**src/rtl/task_fifo_sched_pkg.sv**
```systemverilog
// Shared task word layout and helpers for the TaskFIFO front/back-end controller.
// The task word width follows the default PIFO tree configuration.
package task_pkg;

    localparam int PTW           = 16;
    localparam int MTW           = 16;
    localparam int TREE_NUM      = 4;
    localparam int TREE_NUM_BITS = $clog2(TREE_NUM);
    localparam int TW            = PTW + MTW + 2*TREE_NUM_BITS + 2;

    typedef enum logic [1:0] {
        OP_NONE    = 2'b00,
        OP_PUSH    = 2'b01,
        OP_POP     = 2'b10,
        OP_PUSHPOP = 2'b11
    } op_t;

    typedef struct packed {
        op_t                      op;
        logic [TREE_NUM_BITS-1:0] src_tree;
        logic [TREE_NUM_BITS-1:0] dst_tree;
        logic [MTW-1:0]           meta;
        logic [PTW-1:0]           payload;
    } task_t;

    function automatic logic [15:0] sat_inc16(input logic [15:0] v);
        return (v == 16'hFFFF) ? v : v + 16'd1;
    endfunction

endpackage

```
**src/rtl/task_fifo_sched_rr_arbiter.sv**
```systemverilog
// Round-robin arbiter: searches upward from the pointer, pointer moves past the winner.
// The pointer only advances when a grant is actually issued.
module rr_arbiter #(
    parameter  int N  = 4,
    localparam int PW = (N > 1) ? $clog2(N) : 1
) (
    input  logic          clk,
    input  logic          rst,
    input  logic [N-1:0]  req,
    input  logic          en,
    output logic [N-1:0]  grant,
    output logic [PW-1:0] grant_idx
);

    logic [PW-1:0] ptr;
    logic          found;
    int            scan;

    always_comb begin
        found     = 1'b0;
        grant_idx = '0;
        scan      = 0;
        for (int k = 0; k < N; k++) begin
            scan = int'(ptr) + k;
            if (scan >= N) scan = scan - N;
            if (!found && req[scan]) begin
                found     = 1'b1;
                grant_idx = PW'(scan);
            end
        end
        grant = (en && found) ? (N'(1) << grant_idx) : '0;
    end

    always_ff @(posedge clk or posedge rst) begin
        if (rst)
            ptr <= '0;
        else if (en && found)
            ptr <= (grant_idx == PW'(N-1)) ? '0 : grant_idx + PW'(1);
    end

endmodule

```
**src/rtl/task_fifo_sched.sv**
```systemverilog
// TaskFIFO controller: round-robin write arbitration, credit-based reads against the
// FIFO's one-cycle read latency, and a 2-deep output buffer feeding valid/ready.
module task_fifo_sched #(
    parameter  int PTW      = 16,
    parameter  int MTW      = 16,
    parameter  int TREE_NUM = 4,
    parameter  int BUF_SIZE = 8,
    localparam int TNB      = (TREE_NUM > 1) ? $clog2(TREE_NUM) : 1,
    localparam int TW       = PTW + MTW + 2*$clog2(TREE_NUM) + 2
) (
    input  logic                   clk,
    input  logic                   rst,
    input  logic [TREE_NUM-1:0]    req_valid,
    input  logic [TREE_NUM*TW-1:0] req_data,
    output logic [TREE_NUM-1:0]    req_ready,
    output logic                   fifo_wr_en,
    output logic [TW-1:0]          fifo_buf_in,
    output logic                   fifo_rd_en,
    input  logic [TW-1:0]          fifo_buf_out,
    input  logic                   fifo_empty,
    input  logic                   fifo_full,
    output logic                   task_valid,
    output logic [TW-1:0]          task_data,
    input  logic                   task_ready,
    output logic [15:0]            tasks_in
);
    import task_pkg::*;

    if (BUF_SIZE < 1) begin : g_bad_buf_size
        $error("task_fifo_sched: BUF_SIZE must be at least 1");
    end

    logic [TREE_NUM-1:0] grant;
    logic [TNB-1:0]      grant_idx;

    // Gating with rst keeps every combinational output low while reset is held.
    rr_arbiter #(.N(TREE_NUM)) u_arb (
        .clk       (clk),
        .rst       (rst),
        .req       (req_valid),
        .en        (!fifo_full && !rst),
        .grant     (grant),
        .grant_idx (grant_idx)
    );

    assign req_ready   = grant;
    assign fifo_wr_en  = |grant;
    assign fifo_buf_in = fifo_wr_en ? req_data[grant_idx*TW +: TW] : '0;

    logic [1:0]    occ;
    logic          inflight;
    logic [TW-1:0] buf0, buf1;
    logic [2:0]    avail, after_pop;
    logic          pop;
    logic [TW-1:0] head;
    logic [TW-1:0] nxt_buf0, nxt_buf1;

    // Data still in flight from the FIFO is visible downstream straight away, so the
    // head bypasses the buffer when it is empty; capture happens on the same edge.
    always_comb begin
        avail      = {1'b0, occ} + {2'b00, inflight};
        task_valid = (avail != 3'd0);
        head       = (occ != 2'd0) ? buf0 : fifo_buf_out;
        task_data  = task_valid ? head : '0;
        pop        = task_valid && task_ready;
        after_pop  = avail - {2'b00, pop};
        fifo_rd_en = !rst && !fifo_empty && (after_pop < 3'd2);
        nxt_buf0   = buf0;
        nxt_buf1   = buf1;
        if (pop)
            nxt_buf0 = (occ == 2'd2) ? buf1 : fifo_buf_out;
        else if (inflight) begin
            if (occ == 2'd0) nxt_buf0 = fifo_buf_out;
            else             nxt_buf1 = fifo_buf_out;
        end
    end

    always_ff @(posedge clk or posedge rst) begin
        if (rst) begin
            occ      <= '0;
            inflight <= 1'b0;
            buf0     <= '0;
            buf1     <= '0;
            tasks_in <= '0;
        end else begin
            occ      <= after_pop[1:0];
            inflight <= fifo_rd_en;
            buf0     <= nxt_buf0;
            buf1     <= nxt_buf1;
            if (fifo_wr_en) tasks_in <= sat_inc16(tasks_in);
        end
    end

endmodule
```
**config.mk**
```make
export PLATFORM = asap7
export DESIGN_NAME = task_fifo_sched
export DESIGN_NICKNAME = d
export VERILOG_FILES = /design/src/rtl/task_fifo_sched_pkg.sv /design/src/rtl/task_fifo_sched_rr_arbiter.sv /design/src/rtl/task_fifo_sched.sv
export SDC_FILE = /design/constraint.sdc
export NUM_CORES = 1
export LEC_CHECK = 0
export BUFFER_PORTS_ARGS = -buffer_cell BUFx2_ASAP7_75t_R
export CORE_MARGIN = 1.2
export CORE_UTILIZATION = 47
export CORNER = TC
export CTS_CLUSTER_DIAMETER = 40
export DETAILED_ROUTE_END_ITERATION = 7
export PLACE_DENSITY = 0.87
export SLEW_MARGIN = 20
export SYNTH_ARGS = -nofsm -noshare
export SYNTH_HDL_FRONTEND = slang
export SYNTH_HIERARCHICAL = 1
export SYNTH_MINIMUM_KEEP_SIZE = 0
export SYNTH_SLANG_ARGS = --single-unit
export TNS_END_PERCENT = 5
```
**constraint.sdc**
```tcl
# times in ps, capacitances in fF
create_clock -name clk -period 930 [get_ports clk]
set_input_delay 279 -clock clk [delete_from_list [all_inputs] [get_ports clk]]
set_output_delay 279 -clock clk [all_outputs]
set_load 0.5 [all_outputs]
```
==> results of run 1 <==
==> cells in the final DEF, fill, tap and decap left out, types with 2 or more instances in the layout <==
| master | n |
|---|---|
| AOI21x1 | 44 |
| OR4x2 | 5 |
| OR3x1 | 78 |
| AND2x2 | 41 |
| BUFx6f | 2 |
| NAND2x1 | 82 |
| AO21x1 | 44 |
| OA21x2 | 45 |
| OA211x2 | 115 |
| OR4x1 | 5 |
| OAI21x1 | 41 |
| INVx1 | 141 |
| NOR2x1 | 5 |
| NOR3x1 | 4 |
| OA22x2 | 2 |
| TIEHIx1 | 97 |
| INVx3 | 3 |
| OR5x1 | 4 |
| BUFx3 | 10 |
| DFFASRHQNx1 | 97 |
| BUFx2 | 298 |
| XNOR2x2 | 8 |
| BUFx4 | 9 |
| AND3x1 | 3 |
| BUFx10 | 3 |
| XNOR2x1 | 2 |
==> worst max-delay path: stages <==
cell and delay, ps:
BUFx2 20, INVx3 10, OA211x2 37, OA22x2 38
BUFx10 41, INVx1 30, BUFx3 51, AO21x1 30
OA211x2 25, BUFx2 20
==> layout make-up <==
class | instances | area (sq um) | share of cell area (%)
tap | 108 | 3.15 | 2.41
inverter | 144 | 6.37 | 4.87
multi-input combinational | 536 | 55.3 | 42.3
clock inverter | 4 | 0.598 | 0.457
sequential | 97 | 36.8 | 28.1
clock buffer | 12 | 1.40 | 1.07
tie | 97 | 4.24 | 3.24
timing repair buffer | 310 | 23.0 | 17.6
==> cell families after synthesis <==
kind of cell    after synthesis  synth area share (%)
compound gates              294                  31.1
flops                        97                  35.2
other cells                   2                0.0838
simple gates                230                  20.0
xor+xnor                     12                  1.89
buf+inv                     220                  11.7
==> metrics by stage <==
stage / cell area, sq um / instances / setup TNS, ps / hold slack, ps
floorplan: 109 / 950 / 0 / 56.3
global placement: 129 / 1290 / 0 / 59.0
detailed placement: 129 / 1292 / 0 / 59.4
CTS: 131 / 1308 / 0 / 58.0
global route: 131 / 1308 / 0 / 59.6
finish: 131 / 1308 / -165 / 57.8
==> power by group through the flow <==
stage / combinational [mW] / sequential, mW / clock, mW
after CTS: 0.298 / 0.202 / 0.0746
after detailed placement: 0.297 / 0.206 / 0
after global routing: 0.313 / 0.205 / 0.0784
after floorplan: 0.239 / 0.201 / 0
after global placement: 0.295 / 0.205 / 0
final: 0.299 / 0.202 / 0.0737
==> state kept, by name, indices dropped and copies added (netlist names) <==
signal     flops
occ            2
buf0          38
tasks_in      16
inflight       1
buf1          38
u_arb/ptr      2
==> worst max-delay path by stage <==
stage | endpoint | slack [ps]
after global routing | fifo_buf_in[22] | 3
final | fifo_buf_in[22] | -9
after CTS | fifo_buf_in[10] | 40
after global placement | fifo_buf_in[15] | 41
after floorplan | fifo_rd_en | 4
after detailed placement | fifo_buf_in[15] | 40
==> routing by layer <==
metal	GRT usage, %	share of wire (%)	up-vias
M7	0	0	-
M6	0	0	0
M5	4.28	6.0	0
M4	7.18	17	154
M3	21.2	47	752
M2	21.0	30	4718
M1	-	-	3462
==> qor.yml, run 1 <==
status:
  status: "finished, violations left"
  violations: "setup timing"
place:
  dp_slack_ps: 40.4
  io_buffers: 297
  gp_congestion: 0.623
  hpwlAfterDp_um: 2090
logic_synthesis:
  synth-seq-cells: 97
  synth_ff_type: "DFFASRHQNx1"
  ys_top_cells_by_area: "DFFASRHQNx1, OA211x2, NAND2x1"
  syn_inst: 855
  synth_top_area_share_pct: 35.2
  netlist_area_sq_um: 104
  asyncSetResetFlopFracSynth_pct: 100
  ys_seq_area_share_pct: 35.2
  yosysUniqueCellTypes: 33
  synth_top_cell_by_area: "DFFASRHQNx1"
  synth.most_common_cell: "INVx1"
  synth_commonest_cells: "INVx1, OA211x2, DFFASRHQNx1"
  yosys_warnings: 33
  synth.avg_cell_area_sq_um: 0.122
detailed_routing:
  detail-route-antenna-nets: 0
  m2_length_um: 827
  m4WireLength_um: 471
  wire_per_inst_um: 2.10
  m3WireLength_um: 1280
  avgViaCountPerCell: 6.95
  wl_um: 2750
  vias: 9086
  drc_errors: 0
  drtPass1Iterations: 4
  drtIter0Drc: 185
power:
  max-vdd-ir-drop_v: 0.00128
  intPower_mw: 0.357
  powerDensity_nw_per_um2: 4390
  power_mw: 0.575
  power_leakage_nw: 97.9
  switching_share_pct: 37.8
  p_sw_mw: 0.217
  p_comb_share_pct: 52.0
  clock_power_share_pct: 12.8
  p_seq_share_pct: 35.2
worst_setup_path:
  endpoint_kind: "primary output"
  critPathKind: "in -> out"
  critPathLaunch: "req_valid[1]"
  crit_path_max_fanout: 115
  worst_ep_arrival_time_ps: 660
  reg2reg_setup_slack_ps: 448
  worstReg2RegEnd: "tasks_in[5]$_DFFE_PP0P_"
  start_kind: "input port"
  required_ps: 651
  worstReg2RegStart: "u_arb/ptr[1]$_DFFE_PP0P_"
  r2r_cells: 10
global_routing:
  grt_max_degree: 116
  grt.overflow.total: 0
  grt_pass1_wl_um: 4250
  grt_pass1_vias: 8435
  track_usage_pct: 10.9
clock_tree:
  ctsHoldBuffers: 0
  max-clock-path-buffers: 2
  clock_sinks: 97
  postCtsSetupBuffers: 0
  cts-root-buf: "BUFx4"
  cts_tree: "done"
  cts.htree.levels: 3
  numCtsBuffers: 9
  clk_pin_slew_ps: 31
  clkLatencyLatePin_ps: 68
  postCtsResizedCells: 0
cells_and_area:
  utilization_pct: 60.5
  drive_gt1_share_pct: 45.8
  antennaDiodeCount: 0
  area_growth_pct: 25.4
  fill_cells: 1140
  final_nets: 1394
floorplan:
  ios: 298
  initial_core_util_pct: 48.2
  num_rows: 54
  die_y_um: 17.3
  dieArea_sq_um: 299
  die_x_um: 17.3
  core_area_sq_um: 217
sta:
  setup_viol: 26
  finalCritPeriodShare_pct: 101
  worstMarginPinSlew_ps: 225
  hold_viol_final: 0
  skew_ps: 6.60
  rsz0062_at_grt: "no"
  relSlewSlack_pct: 29.8
  drv_slew: 0
  timing.fmax_ghz: 1.06
  setup_ws_ps: -9.48
  period_needed_ps: 939
run:
  drv_cap: 0
hold_path:
  hold_depth: 1
  min_path_type: "reg -> reg"
  holdCritStartpoint: "tasks_in[15]$_DFFE_PP0P_"
  min_to: "tasks_in[15]$_DFFE_PP0P_"
Power figures use the tool's default switching activity.
==> inputs of run 2 (changes only) <==
--- a/config.mk
+++ b/config.mk
@@ -7,11 +7,11 @@
 export LEC_CHECK = 0
 export BUFFER_PORTS_ARGS = -buffer_cell BUFx2_ASAP7_75t_R
 export CORE_MARGIN = 1.2
-export CORE_UTILIZATION = 47
+export CORE_UTILIZATION = 52
 export CORNER = TC
 export CTS_CLUSTER_DIAMETER = 40
 export DETAILED_ROUTE_END_ITERATION = 7
-export PLACE_DENSITY = 0.87
+export PLACE_DENSITY = 0.91
 export SLEW_MARGIN = 20
 export SYNTH_ARGS = -nofsm -noshare
 export SYNTH_HDL_FRONTEND = slang
==> constraint.sdc (replaced) <==
# times in ps, capacitances in fF
create_clock -name clk -period 1015 [get_ports clk]
set_input_delay 304.5 -clock clk [delete_from_list [all_inputs] [get_ports clk]]
set_output_delay 304.5 -clock clk [all_outputs]
set_load 0.5 [all_outputs]
==> run 2 against run 1 <==
  * The run now ends clean
  * Combinational power shrank 8.0%
  * Critical path depth shrank 1
  * Total power shrank 7.5%
  * Largest cell class unchanged
  * Worst setup slack gained 71 ps
  * Cell area grew 0.49%
  * Die area shrank 8.3%
  * Core utilization grew 7.3 points
==> qor.yml, run 2 (same netlist as run 1, synthesis figures left out) <==
global_routing:
  grt_util_m2_pct: 24.4  # +3.3 points
  grt_util_m4_pct: 6.82  # -0.35 points
  grt.overflow.total: 0  # unchanged
  track_usage_pct: 12.2  # +1.3 points
  grt_pass1_vias: 8548  # +1.3%
  grt_pass1_wl_um: 4390  # +3.3%
  grtUsagem3_pct: 23.5  # +2.3 points
  grt-busiest-layer: "M2"
  grt_max_degree: 77  # -34%
detailed_routing:
  avgViaCountPerCell: 7.12  # +2.5%
  drtIter0Drc: 264  # +43%
  drc_errors: 0  # unchanged
  vias: 9275  # +2.1%
  detail-route-antenna-nets: 0  # unchanged
  wire_per_inst_um: 2.19  # +4.4%
  drtPass1Iterations: 4  # unchanged
  wl_um: 2860  # +4.0%
power:
  clock_power_share_pct: 13.3  # +0.5 points
  p_sw_mw: 0.205  # -5.6%
  switching_share_pct: 38.6  # +0.80 points
  max-vdd-ir-drop_v: 0.00122  # -4.7%
  intPower_mw: 0.326  # -8.7%
  powerDensity_nw_per_um2: 4040  # -8.0%
  power_leakage_nw: 98.4  # +0.46%
  p_comb_share_pct: 51.8  # -0.2 points
  p_seq_share_pct: 34.9  # -0.3 points
clock_tree:
  clkLatencyLatePin_ps: 68  # about the same
  clock_sinks: 97  # unchanged
  cts.htree.levels: 3  # unchanged
  max-clock-path-buffers: 2  # unchanged
  postCtsSetupBuffers: 0  # unchanged
  cts_tree: "done"
  clk_pin_slew_ps: 32  # about the same
  numCtsBuffers: 9  # unchanged
  postCtsResizedCells: 0  # unchanged
  cts-root-buf: "BUFx4"
  ctsHoldBuffers: 0  # unchanged
cells_and_area:
  area_growth_pct: 26.0
  final_nets: 1395  # +0.072%
  layout_commonest_cell: "BUFx2"
  antennaDiodeCount: 0  # unchanged
  largestRegisters: "buf0 x38, buf1 x38, tasks_in x16"
  final_cell_mix: "BUFx2, INVx1, OA211x2"
  drive_gt1_share_pct: 45.8  # about the same
  fill_cells: 1001  # -12%
worst_setup_path:
  worstReg2RegEnd: "tasks_in[5]$_DFFE_PP0P_"
  endpoint_kind: "primary output"
  crit_path_top_delay_cell: "OR4x2"
  worst_ep_arrival_time_ps: 649  # -11 ps
  path_cells: "BUFx2 -> INVx3 -> AO221x2 -> AOI22x1 -> INVx1 -> AND3x1 -> OR4x2 -> OA211x2 -> BUFx2"
  worstReg2RegStart: "u_arb/ptr[1]$_DFFE_PP0P_"
  critPathKind: "in -> out"
  critPathLaunch: "req_valid[1]"
  max_stage_delay_ps: 84  # +33 ps
  reg2reg_setup_slack_ps: 512  # +65 ps
  start_kind: "input port"
  crit_path_max_fanout: 43  # -63%
  crit_path_end: "fifo_buf_in[31]"
  required_ps: 711  # +59 ps
  r2r_cells: 9  # -1
  critPathMostFrequentCell: "BUFx2"
floorplan:
  die_y_um: 16.6  # -4.2%
  num_rows: 51  # -5.6%
  ios: 298  # unchanged
  die_x_um: 16.6  # -4.2%
  initial_core_util_pct: 53.8  # +5.6 points
  core_area_sq_um: 194  # -10%
  dieArea_sq_um: 274  # -8.3%
status:
  status: "completed"
place:
  io_buffers: 297  # unchanged
  gp_congestion: 0.637  # +2.3%
  hpwlAfterDp_um: 2220  # +6.5%
hold_path:
  min_path_type: "reg -> reg"
sta:
  rsz0062_at_grt: "no"
  drv_slew: 0  # unchanged
  finalCritPeriodShare_pct: 94.0
  hold_ws_ps: 57.0  # -0.786 ps
  setup_viol: 0  # -100%
  tns_ps: 0  # +165 ps
  period_needed_ps: 954
  hold_viol_final: 0  # unchanged
  skew_ps: 6.35  # -0.247 ps
  worstMarginPinSlew_ps: 222  # -2.68 ps
  relSlewSlack_pct: 30.6  # +0.84 points
  timing.fmax_ghz: 1.05
run:
  drv_cap: 0  # unchanged
==> run 2: changes by cell type in the layout (fill, tap and decap cells not counted), sizes merged <==
cell,delta
CKINVDC,+3
INV,-2
==> run 2: power by group through the flow <==
stage                     logic (mW)  registers, mW  clock network, mW
after floorplan                0.219          0.184                  0
after global placement         0.271          0.188                  0
after detailed placement       0.273          0.189                  0
after CTS                      0.274          0.185             0.0711
after global routing           0.288          0.188             0.0744
final                          0.275          0.185             0.0708
==> run 2: layout make-up <==
type                            count  area (sq um)  share of cell area (%)
Multi-Input combinational cell    536          55.3                    42.1
Sequential cell                    97          36.8                    28.0
Inverter                          144          6.37                    4.84
Tie cell                           97          4.24                    3.23
Clock inverter                      5          1.43                    1.09
Timing Repair Buffer              311          23.1                    17.6
Clock buffer                       11          1.30                   0.986
Tap cell                          102          2.97                    2.26
==> run 2: metal layers <==
layer  up-vias  wire (um)
M1        3463          -
M2        4785        860
M3         838       1320
M4         189        469
M5           0        206
M6           0          0
M7           -          0
==> run 2: worst min path at each step <==
stage	end	cells after the start	slack, ps	start
finish	tasks_in[15]$_DFFE_PP0P_	1	57	tasks_in[15]$_DFFE_PP0P_
global route	tasks_in[15]$_DFFE_PP0P_	1	58	tasks_in[15]$_DFFE_PP0P_
CTS	tasks_in[15]$_DFFE_PP0P_	1	57	tasks_in[15]$_DFFE_PP0P_
detailed placement	tasks_in[15]$_DFFE_PP0P_	1	59	tasks_in[15]$_DFFE_PP0P_
global placement	tasks_in[15]$_DFFE_PP0P_	1	59	tasks_in[15]$_DFFE_PP0P_
floorplan	tasks_in[15]$_DFFE_PP0P_	1	56	tasks_in[15]$_DFFE_PP0P_
==> run 2: worst max-delay path, delay by kind of cell <==
family                 cells  cell delay, ps
buffers and inverters      4              77
AOI/OAI and AO/OA          3             139
and+or+nand+nor            2             109
==> run 2: stage by stage <==
stage | std cells | setup WS [ps] | power [mW] | util, % | cell area (sq um)
2_1_floorplan | 950 | 38.5 | 0.402 | - | 109
3_3_place_gp | 1284 | 82.5 | 0.459 | 66.1 | 128
3_5_place_dp | 1287 | 75.4 | 0.462 | 66.4 | 129
4_1_cts | 1303 | 74.0 | 0.531 | 67.8 | 132
5_1_grt | 1303 | 54.1 | 0.551 | 67.8 | 132
6_report | 1303 | 61.3 | 0.531 | 67.8 | 132
